--- src/rtl/seq_step_gen.sv ---
// Step-sequence generator: walks DEPTH steps, driving out1/out2 from a step table.
// Define SEQ_STEP_GEN_LOAD_EN to make the table runtime-loadable registers.
module seq_step_gen #(
    parameter  int WIDTH     = 3,
    parameter  int DEPTH     = 5,
    parameter  int JUMP_STEP = 2,
    parameter  int WRAP      = 1,
    localparam int SW        = $clog2(DEPTH)
) (
    input  logic             clk,
    input  logic             rst_n,
    input  logic             restart,
    input  logic             pause,
    input  logic             jump,
    input  logic             load_en,
    input  logic [SW-1:0]    load_addr,
    input  logic [WIDTH-1:0] load_d1,
    input  logic [WIDTH-1:0] load_d2,
    output logic [SW-1:0]    step,
    output logic [WIDTH-1:0] out1,
    output logic [WIDTH-1:0] out2,
    output logic             odd,
    output logic             even,
    output logic             terminal
);

    localparam logic [SW-1:0] LAST = SW'(DEPTH - 1);
    localparam logic [SW-1:0] JMP  = SW'(JUMP_STEP);

    logic [SW-1:0] step_nxt;

    // jump outranks restart, but only counts in the terminal step
    always_comb begin
        step_nxt = step;
        if (jump && step == LAST)
            step_nxt = JMP;
        else if (restart)
            step_nxt = '0;
        else if (pause)
            step_nxt = step;
        else if (step == LAST)
            step_nxt = (WRAP != 0) ? '0 : LAST;
        else
            step_nxt = step + SW'(1);
    end

    always_ff @(posedge clk or negedge rst_n) begin
        if (!rst_n)
            step <= '0;
        else
            step <= step_nxt;
    end

    assign terminal = (step == LAST);
    assign odd      = ~step[0];
    assign even     = step[0];

`ifdef SEQ_STEP_GEN_LOAD_EN
    logic [DEPTH-1:0][WIDTH-1:0] tbl1, tbl2;

    always_ff @(posedge clk or negedge rst_n) begin
        if (!rst_n) begin
            for (int i = 0; i < DEPTH; i++) begin
                tbl1[i] <= WIDTH'(2 * i + 1);
                tbl2[i] <= WIDTH'(2 * i);
            end
        end else if (load_en && 32'(load_addr) < DEPTH) begin
            tbl1[load_addr] <= load_d1;
            tbl2[load_addr] <= load_d2;
        end
    end

    assign out1 = tbl1[step];
    assign out2 = tbl2[step];
`else
    logic unused_load;
    assign unused_load = ^{load_en, load_addr, load_d1, load_d2};

    // constant table: entry i is {2i+1, 2i} truncated to WIDTH
    assign out1 = WIDTH'((32'(step) << 1) + 32'd1);
    assign out2 = WIDTH'(32'(step) << 1);
`endif

endmodule

--- config.mk ---
export PLATFORM = ihp-sg13g2
export DESIGN_NAME = seq_step_gen
export DESIGN_NICKNAME = d
export VERILOG_FILES = /design/src/rtl/seq_step_gen.sv
export SDC_FILE = /design/constraint.sdc
export NUM_CORES = 1
export LEC_CHECK = 0
export BUFFER_PORTS_ARGS = -buffer_cell sg13g2_buf_2
export CORE_AREA = 30 30 93 96
export CTS_CLUSTER_SIZE = 8
export DETAILED_ROUTE_END_ITERATION = 12
export DIE_AREA = 0 0 123 126
export GPL_TIMING_DRIVEN = 0
export SKIP_CTS_REPAIR_TIMING = 1
export SLEW_MARGIN = 20
export SYNTH_ARGS = -nofsm -noshare
export SYNTH_HDL_FRONTEND = slang
export SYNTH_SLANG_ARGS = --single-unit
--- constraint.sdc ---
create_clock -name clk -period 1 [get_ports clk]
set_input_delay 0.05 -clock clk [delete_from_list [all_inputs] [get_ports clk]]
set_output_delay 0.05 -clock clk [all_outputs]
set_load 0.02 [all_outputs]
# Yosys cells after proc, flatten, opt, wreduce, memory -nomap -nowiden

Index checks and enable logic that the tools add are counted.

Output and inout bits: 12
Logic and storage cells: 11
Register bits after elaboration: 3
Input bits: 15

Equal/unequal tests: 2
Muxes and demuxes: 4
Reductions and logical operators: 1
Bitwise gates (word level): 1
Add/sub/neg operators: 2

Operators with widths:

| operator                                                        | number |
|---|---|
| 3-bit 2-to-1 mux                                                | 4 |
| 3-bit by 1-bit adder with 3-bit output, second input constant   | 2 |
| 3-bit == test, second input constant                            | 1 |
| 3-bit by 2-bit != test with 1-bit output, second input constant | 1 |
| 1-bit logical AND                                               | 1 |
| 1-bit inverter                                                  | 1 |

# Logic depth before layout (Yosys ltp)

Gate-level depths: netlist (run 1).

Depth in word-level cells: 5
Gate-level depth with buffers: 3
Depth with buffers taken out: 3

# Least setup slack after synthesis (run 1)

Ideal clock, no wire load.

Path kind: flip-flop to flip-flop
Start: register step[0]
End: register step[1]
Library setup time: 0.116 ns
Buffers on the path: 0
Data required time: 0.884 ns
Setup slack: 0.244 ns
Clock period less this slack: 0.756 ns
Stages on the path, launching flop included: 4
Arrival: 0.639 ns
Path through: dfrbpq_1 -> nor2b_2 -> mux2_1 -> a21o_1

Longest elaborated chain between the ends: 5
Elaborated cells between the ends (all ways): 8
Those cells by class: add/sub (1); eq/ne (2); mux (4); reduce/logical (1)

Ends and longest elaborated chain:

| item                                                                    | line       | source |
|---|---|---|
| start: declaration                                                      | 19         | `output logic [SW-1:0] step,` |
| start signal: assignment                                                | 51         | `step <= step_nxt;` |
| 3-bit by 1-bit adder with 3-bit output or 3-bit == test (tied branches) | 44, 35, 41 |  |
| 3-bit 2-to-1 mux                                                        | 41         | `else if (step == LAST)` |
| 3-bit 2-to-1 mux                                                        | 39         | `else if (pause)` |
| 3-bit 2-to-1 mux                                                        | 37         | `else if (restart)` |
| 3-bit 2-to-1 mux                                                        | 35         | `if (jump && step == LAST)` |

Several ways; a longest one is shown, not always the timed one. The select of a mux whose other input is x is not followed.
A chain may end at the register's enable or synchronous reset.

# Worst setup path in the final report (run 1)

Ends and elaborated chain as after synthesis.

==> metrics, run 1 <==
CTS Sinks=3; CP Max Fanout=8; CTS tree=done; PwrDens=621 nW/um^2; xor/xnor share of the synthesized area=0; worst skew pair latency=0.14 ns; largest family of logic cells by synthesized area=simple AND/OR/NAND/NOR gates; Clock Skew=0.000971 ns; Final #Nets=71; gr usage total=0.0129; DRT iter0 DRCs=6; Slew @ Worst Pin=0.145 ns; post-synthesis sequential area ratio=0.351; routability cong.=0.531; worst setup margin=0.185 ns; hold_ws=0.0475 ns; drt drc=0; largest register by flop count=step; Hold Crit Class=in -> reg; Syn Area/Cell=12.3 sq um; crit-path leading delay family=flip-flops; fraction of layout cells with a size suffix above 1=0.327; dpl hpwl=1.20 mm; Layout area overhead=43.3%; Slowest cell on crit path=dfrbpq_1; clock-pin slew on the worst setup and hold paths=0.03 ns; clock buffer depth=2; maximum clock rate=1230 MHz; Cell Area, Synth=419 sq um; mux cell area share after synthesis=0.0433; ANT nets after route=0; Routed Metal4 length=12 um; core region area=4010 sq um; Leak Pwr=214 nW; CP Data Required Time=1.02 ns; final max-slew violation count=0; vias per cell=4.56; CP bufs+invs=1; slew margin rel.=0.942; Syn Nets=49; max-fanout violation count=0; Worst EP arrival=0.84 ns; Die Wd=123 um; unrepaired setup endpoints after global routing=false; yosys warns=1; final setup vio count=0; Critical Path Start Type=flip-flop; final worst path period share=0.815; Final Critical Period=0.815 ns; die area=15500 sq um; Compound-Gate Fraction of Synth Area=0.164; first drt pass iteration count=4; Largest register FFs=3; kind of critical path=reg -> reg; Port Buf Inserts=14; Comb pwr share=0.255; wire per inst=25.8 um; Max VDD drop=378 uV; Cell variety after synth=18; antenna violations before repair=0; cts bufs inserted=3; Initial Util=0.105; via count=251; root buffer cell=buf_2; share of power burned in registers=0.472; IO Count=27; H-Tree Depth=1; CP Capture Type=flip-flop; P_sw=0.0966 mW; cells along the critical path=buf_1 -> nor2b_2 -> mux2_1 -> a21o_1; DRT Metal2 WL=795 um; total chip power=0.373 mW; Well Taps=0; FILL cells=306; WL Metal3=611 um; FF+latch count, synth=3; first-pass GRT wire length=1.99 mm; maximum capacitance violations=0; status=completed; Post-Route WL=1.42 mm; grt ovf=0; Die Span Y=126 um; Final TNS setup=0 ns; # diodes=0; vias in the first global route=255; clock share of power=0.273; pin count of the biggest net entering global routing=9; crit-path max cell delay=0.18 ns; biggest regs=step x3; pre-CTS setup slack=0.197 ns; Simple-Gate Fraction of Synth Area=0.247; FP Rows=17; final hold vios=0; switching fraction of total power=0.259; internal power=0.276 mW; Post-Syn Instances=34
## cell usage in the layout, fill, tap and decap left out
cell / netlist / final
a21o_1: 1 / 1
a21oi_1: 3 / 3
a22oi_1: 1 / 1
and2_1: 1 / 1
buf_1: 7 / 10
buf_2: 0 / 17
dfrbpq_1: 3 / 3
inv_1: 3 / 4
mux2_1: 1 / 1
nand2_1: 1 / 1
nand2b_1: 2 / 2
nand3b_1: 1 / 1
nor2_1: 1 / 1
nor2b_1: 3 / 3
nor2b_2: 1 / 1
nor3_1: 1 / 1
o21ai_1: 2 / 2
tiehi: 1 / 1
tielo: 1 / 1
## power by group through the flow
| stage | clock (mW) | sequential [mW] | combinational [mW] |
|---|---|---|---|
| floorplan | 0 | 0.187 | 0.0443 |
| global placement | 0 | 0.185 | 0.0811 |
| detailed placement | 0 | 0.178 | 0.0960 |
| CTS | 0.102 | 0.176 | 0.0963 |
| global route | 0.112 | 0.177 | 0.103 |
| finish | 0.102 | 0.176 | 0.0952 |
## routing by layer
layer | vias up | track usage | share of wire
Metal4 | 0 | 0 | 0.0085
Metal5 | - | 0 | 0
Metal2 | 103 | 0.0332 | 0.56
Metal1 | 143 | - | -
Metal3 | 5 | 0.0200 | 0.43
## synthesized netlist by cell type
| library cell | number | area, sq um |
|---|---|---|
| a21oi_1 | 3 | 27.2 |
| nand2b_1 | 2 | 18.1 |
| and2_1 | 1 | 9.07 |
| nor2b_1 | 3 | 27.2 |
| o21ai_1 | 2 | 18.1 |
| nor2_1 | 1 | 7.26 |
| inv_1 | 3 | 16.3 |
| nor3_1 | 1 | 9.07 |
| a21o_1 | 1 | 12.7 |
| nor2b_2 | 1 | 12.7 |
| tiehi | 1 | 7.26 |
| mux2_1 | 1 | 18.1 |
| nand3b_1 | 1 | 12.7 |
| nand2_1 | 1 | 7.26 |
| buf_1 | 7 | 50.8 |
| tielo | 1 | 7.26 |
| a22oi_1 | 1 | 10.8 |
| dfrbpq_1 | 3 | 147 |
## metrics by stage
step	instance area [sq um]	util	instances
floorplan	419	-	34
global placement	546	0.136	48
detailed placement	568	0.142	51
CTS	601	0.150	55
global route	601	0.150	55
finish	601	0.150	55
## cell type report
| class | count | area (sq um) | share of cell area |
|---|---|---|---|
| plain buffers | 7 | 50.8 | 0.0846 |
| clock buffers | 3 | 27.2 | 0.0453 |
| clock inverters | 1 | 5.44 | 0.00906 |
| inverters | 3 | 16.3 | 0.0272 |
| multi-input cells | 19 | 191 | 0.317 |
| flip-flops and latches | 3 | 147 | 0.245 |
| tie cells | 2 | 14.5 | 0.0242 |
| repair buffers | 17 | 149 | 0.248 |
## cell families (layout without fill, tap and decap cells)
kind of cell / count (synthesis) / count (layout)
AO/OA/AOI/OAI: 7 / 7
buffers and inverters: 10 / 31
flip-flops: 3 / 3
multiplexers: 1 / 1
other: 2 / 2
AND/OR/NAND/NOR: 11 / 11
## final timing paths
| path | start | end | slack, ns | cells past startpoint |
|---|---|---|---|---|
| worst max register to register | step[0]$_DFFE_PN0P_ | step[1]$_DFFE_PN0P_ | 0.18 | 4 |
| worst min register to register | step[2]$_DFFE_PN0P_ | step[2]$_DFFE_PN0P_ | 0.37 | 2 |
| min in group asynchronous | rst_n | step[2]$_DFFE_PN0P_ | 0.09 | 1 |
| worst min-delay path | restart | step[2]$_DFFE_PN0P_ | 0.05 | 2 |
| worst max-delay path | step[0]$_DFFE_PN0P_ | step[1]$_DFFE_PN0P_ | 0.18 | 4 |
| max in group asynchronous | rst_n | step[1]$_DFFE_PN0P_ | 0.88 | 1 |
Note: power is estimated with default switching activity, not from simulation.
==> inputs of run 2 (changes only) <==
==> constraint.sdc (replaced) <==
create_clock -name clk -period 0.8 [get_ports clk]
set_input_delay 0.04 -clock clk [delete_from_list [all_inputs] [get_ports clk]]
set_output_delay 0.04 -clock clk [all_outputs]
set_load 0.02 [all_outputs]
==> run 2 against run 1 <==
Global-route usage unchanged. Non-clock buffer count unchanged. Clock power increased by 25%. Sequential share of layout area fell by 0.15 points. Hold slack got worse by 0.0091 ns. Sequential cell count stayed put. Highest routed layer unchanged. Critical path depth unchanged.
==> metrics, run 2 (synthesized netlist as in run 1, its figures left out) <==
Clock Skew=0.00132 ns; grt ovf=0; via count=255; CP Capture Type=flip-flop; largest register by flop count=step; final max-slew violation count=0; hold endpoint=step[2]$_DFFE_PN0P_; core region area=4010 sq um; maximum clock rate=1330 MHz; Post-Route WL=1.41 mm; Well Taps=0; worst hold path depth=2; min-delay src=restart; unrepaired setup endpoints after global routing=false; routability cong.=0.531; H-Tree Depth=1; most common cell after layout, fill and taps aside=buf_2; pin count of the biggest net entering global routing=9; worst setup margin=0.0454 ns; first drt pass iteration count=4; Slew @ Worst Pin=0.122 ns; antenna violations before repair=0; root buffer cell=buf_2; maximum capacitance violations=0; DRT Metal2 WL=783 um; first-pass GRT wire length=1.99 mm; die area=15500 sq um; Routed Metal4 length=13 um; Hold Crit Class=in -> reg; cts bufs inserted=3; total chip power=0.468 mW; ANT nets after route=0; IO Count=27; pre-CTS setup slack=-0.00272 ns; WL Metal3=613 um; DRT iter0 DRCs=4; Multi-input gate area=191 sq um; Worst EP arrival=0.78 ns; status=completed; Layout area overhead=44.2%; FP Rows=17; gr usage total=0.0129; Final Critical Period=0.755 ns; Die Wd=123 um; Initial Util=0.105; Critical Path Start Type=flip-flop; R2R Path End=step[1]$_DFFE_PN0P_; CP Max Fanout=8; dpl hpwl=1.20 mm; register area=147 sq um; cells along the critical path=buf_2 -> nor2b_2 -> mux2_1 -> a21o_1; PwrDens=775 nW/um^2; final worst path period share=0.943; slew margin rel.=0.951; CTS Sinks=3; vias in the first global route=255; clock buffer depth=2; fraction of layout cells with a size suffix above 1=0.364; CP Data Required Time=0.82 ns; kind of critical path=reg -> reg; drt drc=0; number of cells on the worst reg-to-reg path=4; Slowest cell on crit path=dfrbpq_1; commonest non-fill, non-tap cells in the layout=buf_2 (19), buf_1 (8), inv_1 (4); FILL cells=307; wire per inst=25.6 um; final setup vio count=0; worst skew pair latency=0.14 ns; biggest regs=step x3; Max VDD drop=472 uV; Port Buf Inserts=14; # diodes=0; Die Span Y=126 um; clock-pin slew on the worst setup and hold paths=0.03 ns; CTS tree=done; final hold vios=0; Final #Nets=71; vias per cell=4.64; Largest register FFs=3; R2R setup slack=0.05 ns; crit-path max cell delay=0.18 ns; Leak Pwr=213 nW; max-fanout violation count=0; reg2reg start=step[0]$_DFFE_PN0P_
==> run 2: cell count changes in the layout (fill, tap and decap cells not counted) <==
cell   delta
buf_2     +2
buf_1     -2
==> run 2: metrics by stage <==
step	util	hold WS, ns	instances	area (sq um)	TNS, ns
3_3_place_gp	0.136	0.180	48	546	0
3_5_place_dp	0.142	0.182	51	568	-0.00272
2_1_floorplan	-	0.0927	34	419	0
6_report	0.151	0.0383	55	604	0
4_1_cts	0.150	0.0383	55	601	-0.0180
5_1_grt	0.151	0.0386	55	604	0
==> run 2: worst max-delay path by stage <==
stage | startpoint | to | cells after the start
final | step[0]$_DFFE_PN0P_ | step[1]$_DFFE_PN0P_ | 4
after global routing | step[1]$_DFFE_PN0P_ | step[2]$_DFFE_PN0P_ | 4
after CTS | step[0]$_DFFE_PN0P_ | step[1]$_DFFE_PN0P_ | 4
after detailed placement | step[0]$_DFFE_PN0P_ | step[1]$_DFFE_PN0P_ | 4
after global placement | step[0]$_DFFE_PN0P_ | step[1]$_DFFE_PN0P_ | 3
after floorplan | step[0]$_DFFE_PN0P_ | step[1]$_DFFE_PN0P_ | 3
==> run 2: routing by layer <==
metal   share of wire  GRT usage  vias to the layer above
Metal1              -          -                      143
Metal2           0.56     0.0332                      107
Metal3           0.44     0.0200                        5
Metal4         0.0092          0                        0
Metal5              0          0                        -
==> run 2: layout make-up <==
class,instances,area share
buffer,7,0.0841
clock buffer,3,0.0450
clock inverter,1,0.00901
inverter,3,0.0270
multi-input combinational,19,0.315
sequential,3,0.243
tie,2,0.0240
timing repair buffer,17,0.252
==> run 2: power breakdown <==
part / internal [mW] / total (mW) / switching, mW
clock: 0.0768 / 0.127 / 0.0498
combinational: 0.0552 / 0.121 / 0.0661
sequential: 0.215 / 0.220 / 0.00496
==> run 2: critical path: cells and delay by family, from the launching register on <==
family                 cells  cell delay, ns
flip-flops                 1            0.18
AND/OR/NAND/NOR            1            0.13
buffers and inverters      1            0.12
multiplexers               1            0.11
AO/OA/AOI/OAI              1            0.10
==> inputs of run 3 (changes only) <==
--- a/config.mk
+++ b/config.mk
@@ -5,6 +5,7 @@
 export SDC_FILE = /design/constraint.sdc
 export NUM_CORES = 1
 export LEC_CHECK = 0
+export ABC_AREA = 1
 export BUFFER_PORTS_ARGS = -buffer_cell sg13g2_buf_2
 export CORE_AREA = 30 30 93 96
 export CTS_CLUSTER_SIZE = 8
==> run 3 against run 2 <==
Combinational power grew 42%. Critical path type unchanged. Core utilization is 0.50 points higher. Critical endpoint is now step[2]$_DFFE_PN0P_. Highest routed layer is now Metal3. Non-clock buffer count grew 1. Synthesized area shrank 1.3%. Final cell count increased by 7.3%. Synthesized cell count grew 8.8%. Count of clock-buffer cells in the layout unchanged. Register-to-register slack worse by 0.03 ns. Sequential share of layout area is 0.49 points lower.
==> metrics, run 3 <==
Final #Nets=75; total chip power=0.538 mW; slew margin rel.=0.933; Cell Area, Synth=414 sq um; CP Capture Type=flip-flop; status=completed; maximum clock rate=1270 MHz; cell total after placement=52; Metal2 usage=0.0230; via count=260; Syn Nets=52; post-synthesis sequential area ratio=0.355; Synth area leaders=dfrbpq_1 (36%), nand2_1 (16%), buf_1 (12%), nand3_1 (11%), nor2_1 (5.3%); DRT iter0 DRCs=10; Post-Route WL=1.35 mm; top cell type by total area after synthesis=dfrbpq_1; Cell variety after synth=13; vias in the first global route=247; Clock Skew=0.00153 ns; final max-slew violation count=0; FF+latch count, synth=3; first drt pass iteration count=2; grt ovf=0; Hold Crit Class=in -> async; Initial Util=0.103; worst skew pair latency=0.13 ns; R2R setup slack=0.01 ns; Max VDD drop=805 uV; final setup vio count=0; IO Count=27; gr usage total=0.0122; Critical Path Start Type=flip-flop; CTS tree=done; Final Critical Period=0.786 ns; unrepaired setup endpoints after global routing=true; commonest non-fill, non-tap cells in the layout=buf_2 (17), buf_1 (10), nand2_1 (8); Metal4 usage=0; Worst EP arrival=0.80 ns; FILL cells=311; drt drc=0; Leak Pwr=212 nW; cts bufs inserted=3; H-Tree Depth=1; PwrDens=861 nW/um^2; CP Data Required Time=0.82 ns; kind of critical path=reg -> reg; Yosys top cell area share=0.355; Post-synth top cells=nand2_1 (9), buf_1 (7), nand3_1 (5); Slew @ Worst Pin=0.169 ns; vias per cell=4.41; CTS Sinks=3; fraction of layout cells with a size suffix above 1=0.373; final worst path period share=0.982; Metal3 usage=0.0254; Die Wd=123 um; Port Buf Inserts=14; Well Taps=0; biggest regs=step x3; routability cong.=0.538; root buffer cell=buf_2; Layout area overhead=50.9%; max-fanout violation count=0; Post-Syn Instances=37; dpl hpwl=1.15 mm; largest register by flop count=step; Syn Area/Cell=11.2 sq um; antenna violations before repair=0; Largest register FFs=3; hold_ws=0.0847 ns; final hold vios=0; wire per inst=22.8 um; most common cell after layout, fill and taps aside=buf_2; die area=15500 sq um; # diodes=0; yosys warns=1; Layout Cells excl Fill=59; most common cell in the netlist=nand2_1; core region area=4010 sq um; clock-pin slew on the worst setup and hold paths=0.03 ns; layer with the highest usage=Metal3; first-pass GRT wire length=1.85 mm; top_reg_cell synth=dfrbpq_1; ANT nets after route=0; pin count of the biggest net entering global routing=9; CP Max Fanout=6; Die Span Y=126 um; FP Rows=17; maximum capacitance violations=0; clock buffer depth=2
-- run 3: cell count changes after synthesis, sizes merged --
| cell | change |
|---|---|
| a21o | -1 |
| a21oi | -3 |
| a22oi | -1 |
| and2 | -1 |
| mux2 | -1 |
| nand2 | +9 |
| nand2b | -1 |
| nand3 | +5 |
| nor2 | +3 |
| nor2b | -3 |
| nor3 | -1 |
| o21ai | -2 |
-- run 3: critical path, cell delays in order, from the launching register on --
cell and delay (ns):
dfrbpq_2 0.19, buf_8 0.08, nor2_2 0.06, nand3_1 0.18, nand2_2 0.07, nand2_2 0.05, nand2_1 0.03
-- run 3: cells by family after synthesis --
logic type	synth area share
flops	0.355
other cells	0.0351
buf+inv	0.162
simple gates	0.447
-- run 3: final cells by class --
type	count	area, sq um	share of cell area
plain buffers	7	50.8	0.0814
tie cells	2	14.5	0.0233
multi-input cells	22	189	0.302
repair buffers	18	172	0.276
inverters	3	16.3	0.0262
clock buffers	3	27.2	0.0436
flip-flops and latches	3	149	0.238
clock inverters	1	5.44	0.00872
-- run 3: per-layer routing --
metal / wire, um / up-vias
Metal5: 0 / -
Metal4: 0 / 0
Metal3: 772 / 0
Metal2: 575 / 111
Metal1: - / 149
-- run 3: path summary, 6_finish.rpt --
path,start,to,depth (start not counted)
worst max-delay path,step[0]$_DFFE_PN0P_,step[2]$_DFFE_PN0P_,6
worst min-delay path,rst_n,step[0]$_DFFE_PN0P_,1
worst max register to register,step[0]$_DFFE_PN0P_,step[2]$_DFFE_PN0P_,6
worst min register to register,step[2]$_DFFE_PN0P_,step[2]$_DFFE_PN0P_,2
max in group asynchronous,rst_n,step[2]$_DFFE_PN0P_,1
min in group clk,pause,step[1]$_DFFE_PN0P_,4
-- run 3: through the flow --
stage / cell area [sq um] / setup TNS, ns / util / setup WS (ns)
finish: 624 / 0 / 0.156 / 0.0141
global route: 624 / -0.0874 / 0.156 / -0.0470
CTS: 581 / -0.180 / 0.145 / -0.0811
detailed placement: 548 / -0.121 / 0.137 / -0.0680
global placement: 541 / 0 / 0.135 / 0.0416
floorplan: 414 / 0 / - / 0.0497
-- run 3: power breakdown --
group	internal, mW	switching (mW)	total [mW]
clock network	0.0768	0.0488	0.126
logic	0.0795	0.0927	0.172
registers	0.226	0.0139	0.240
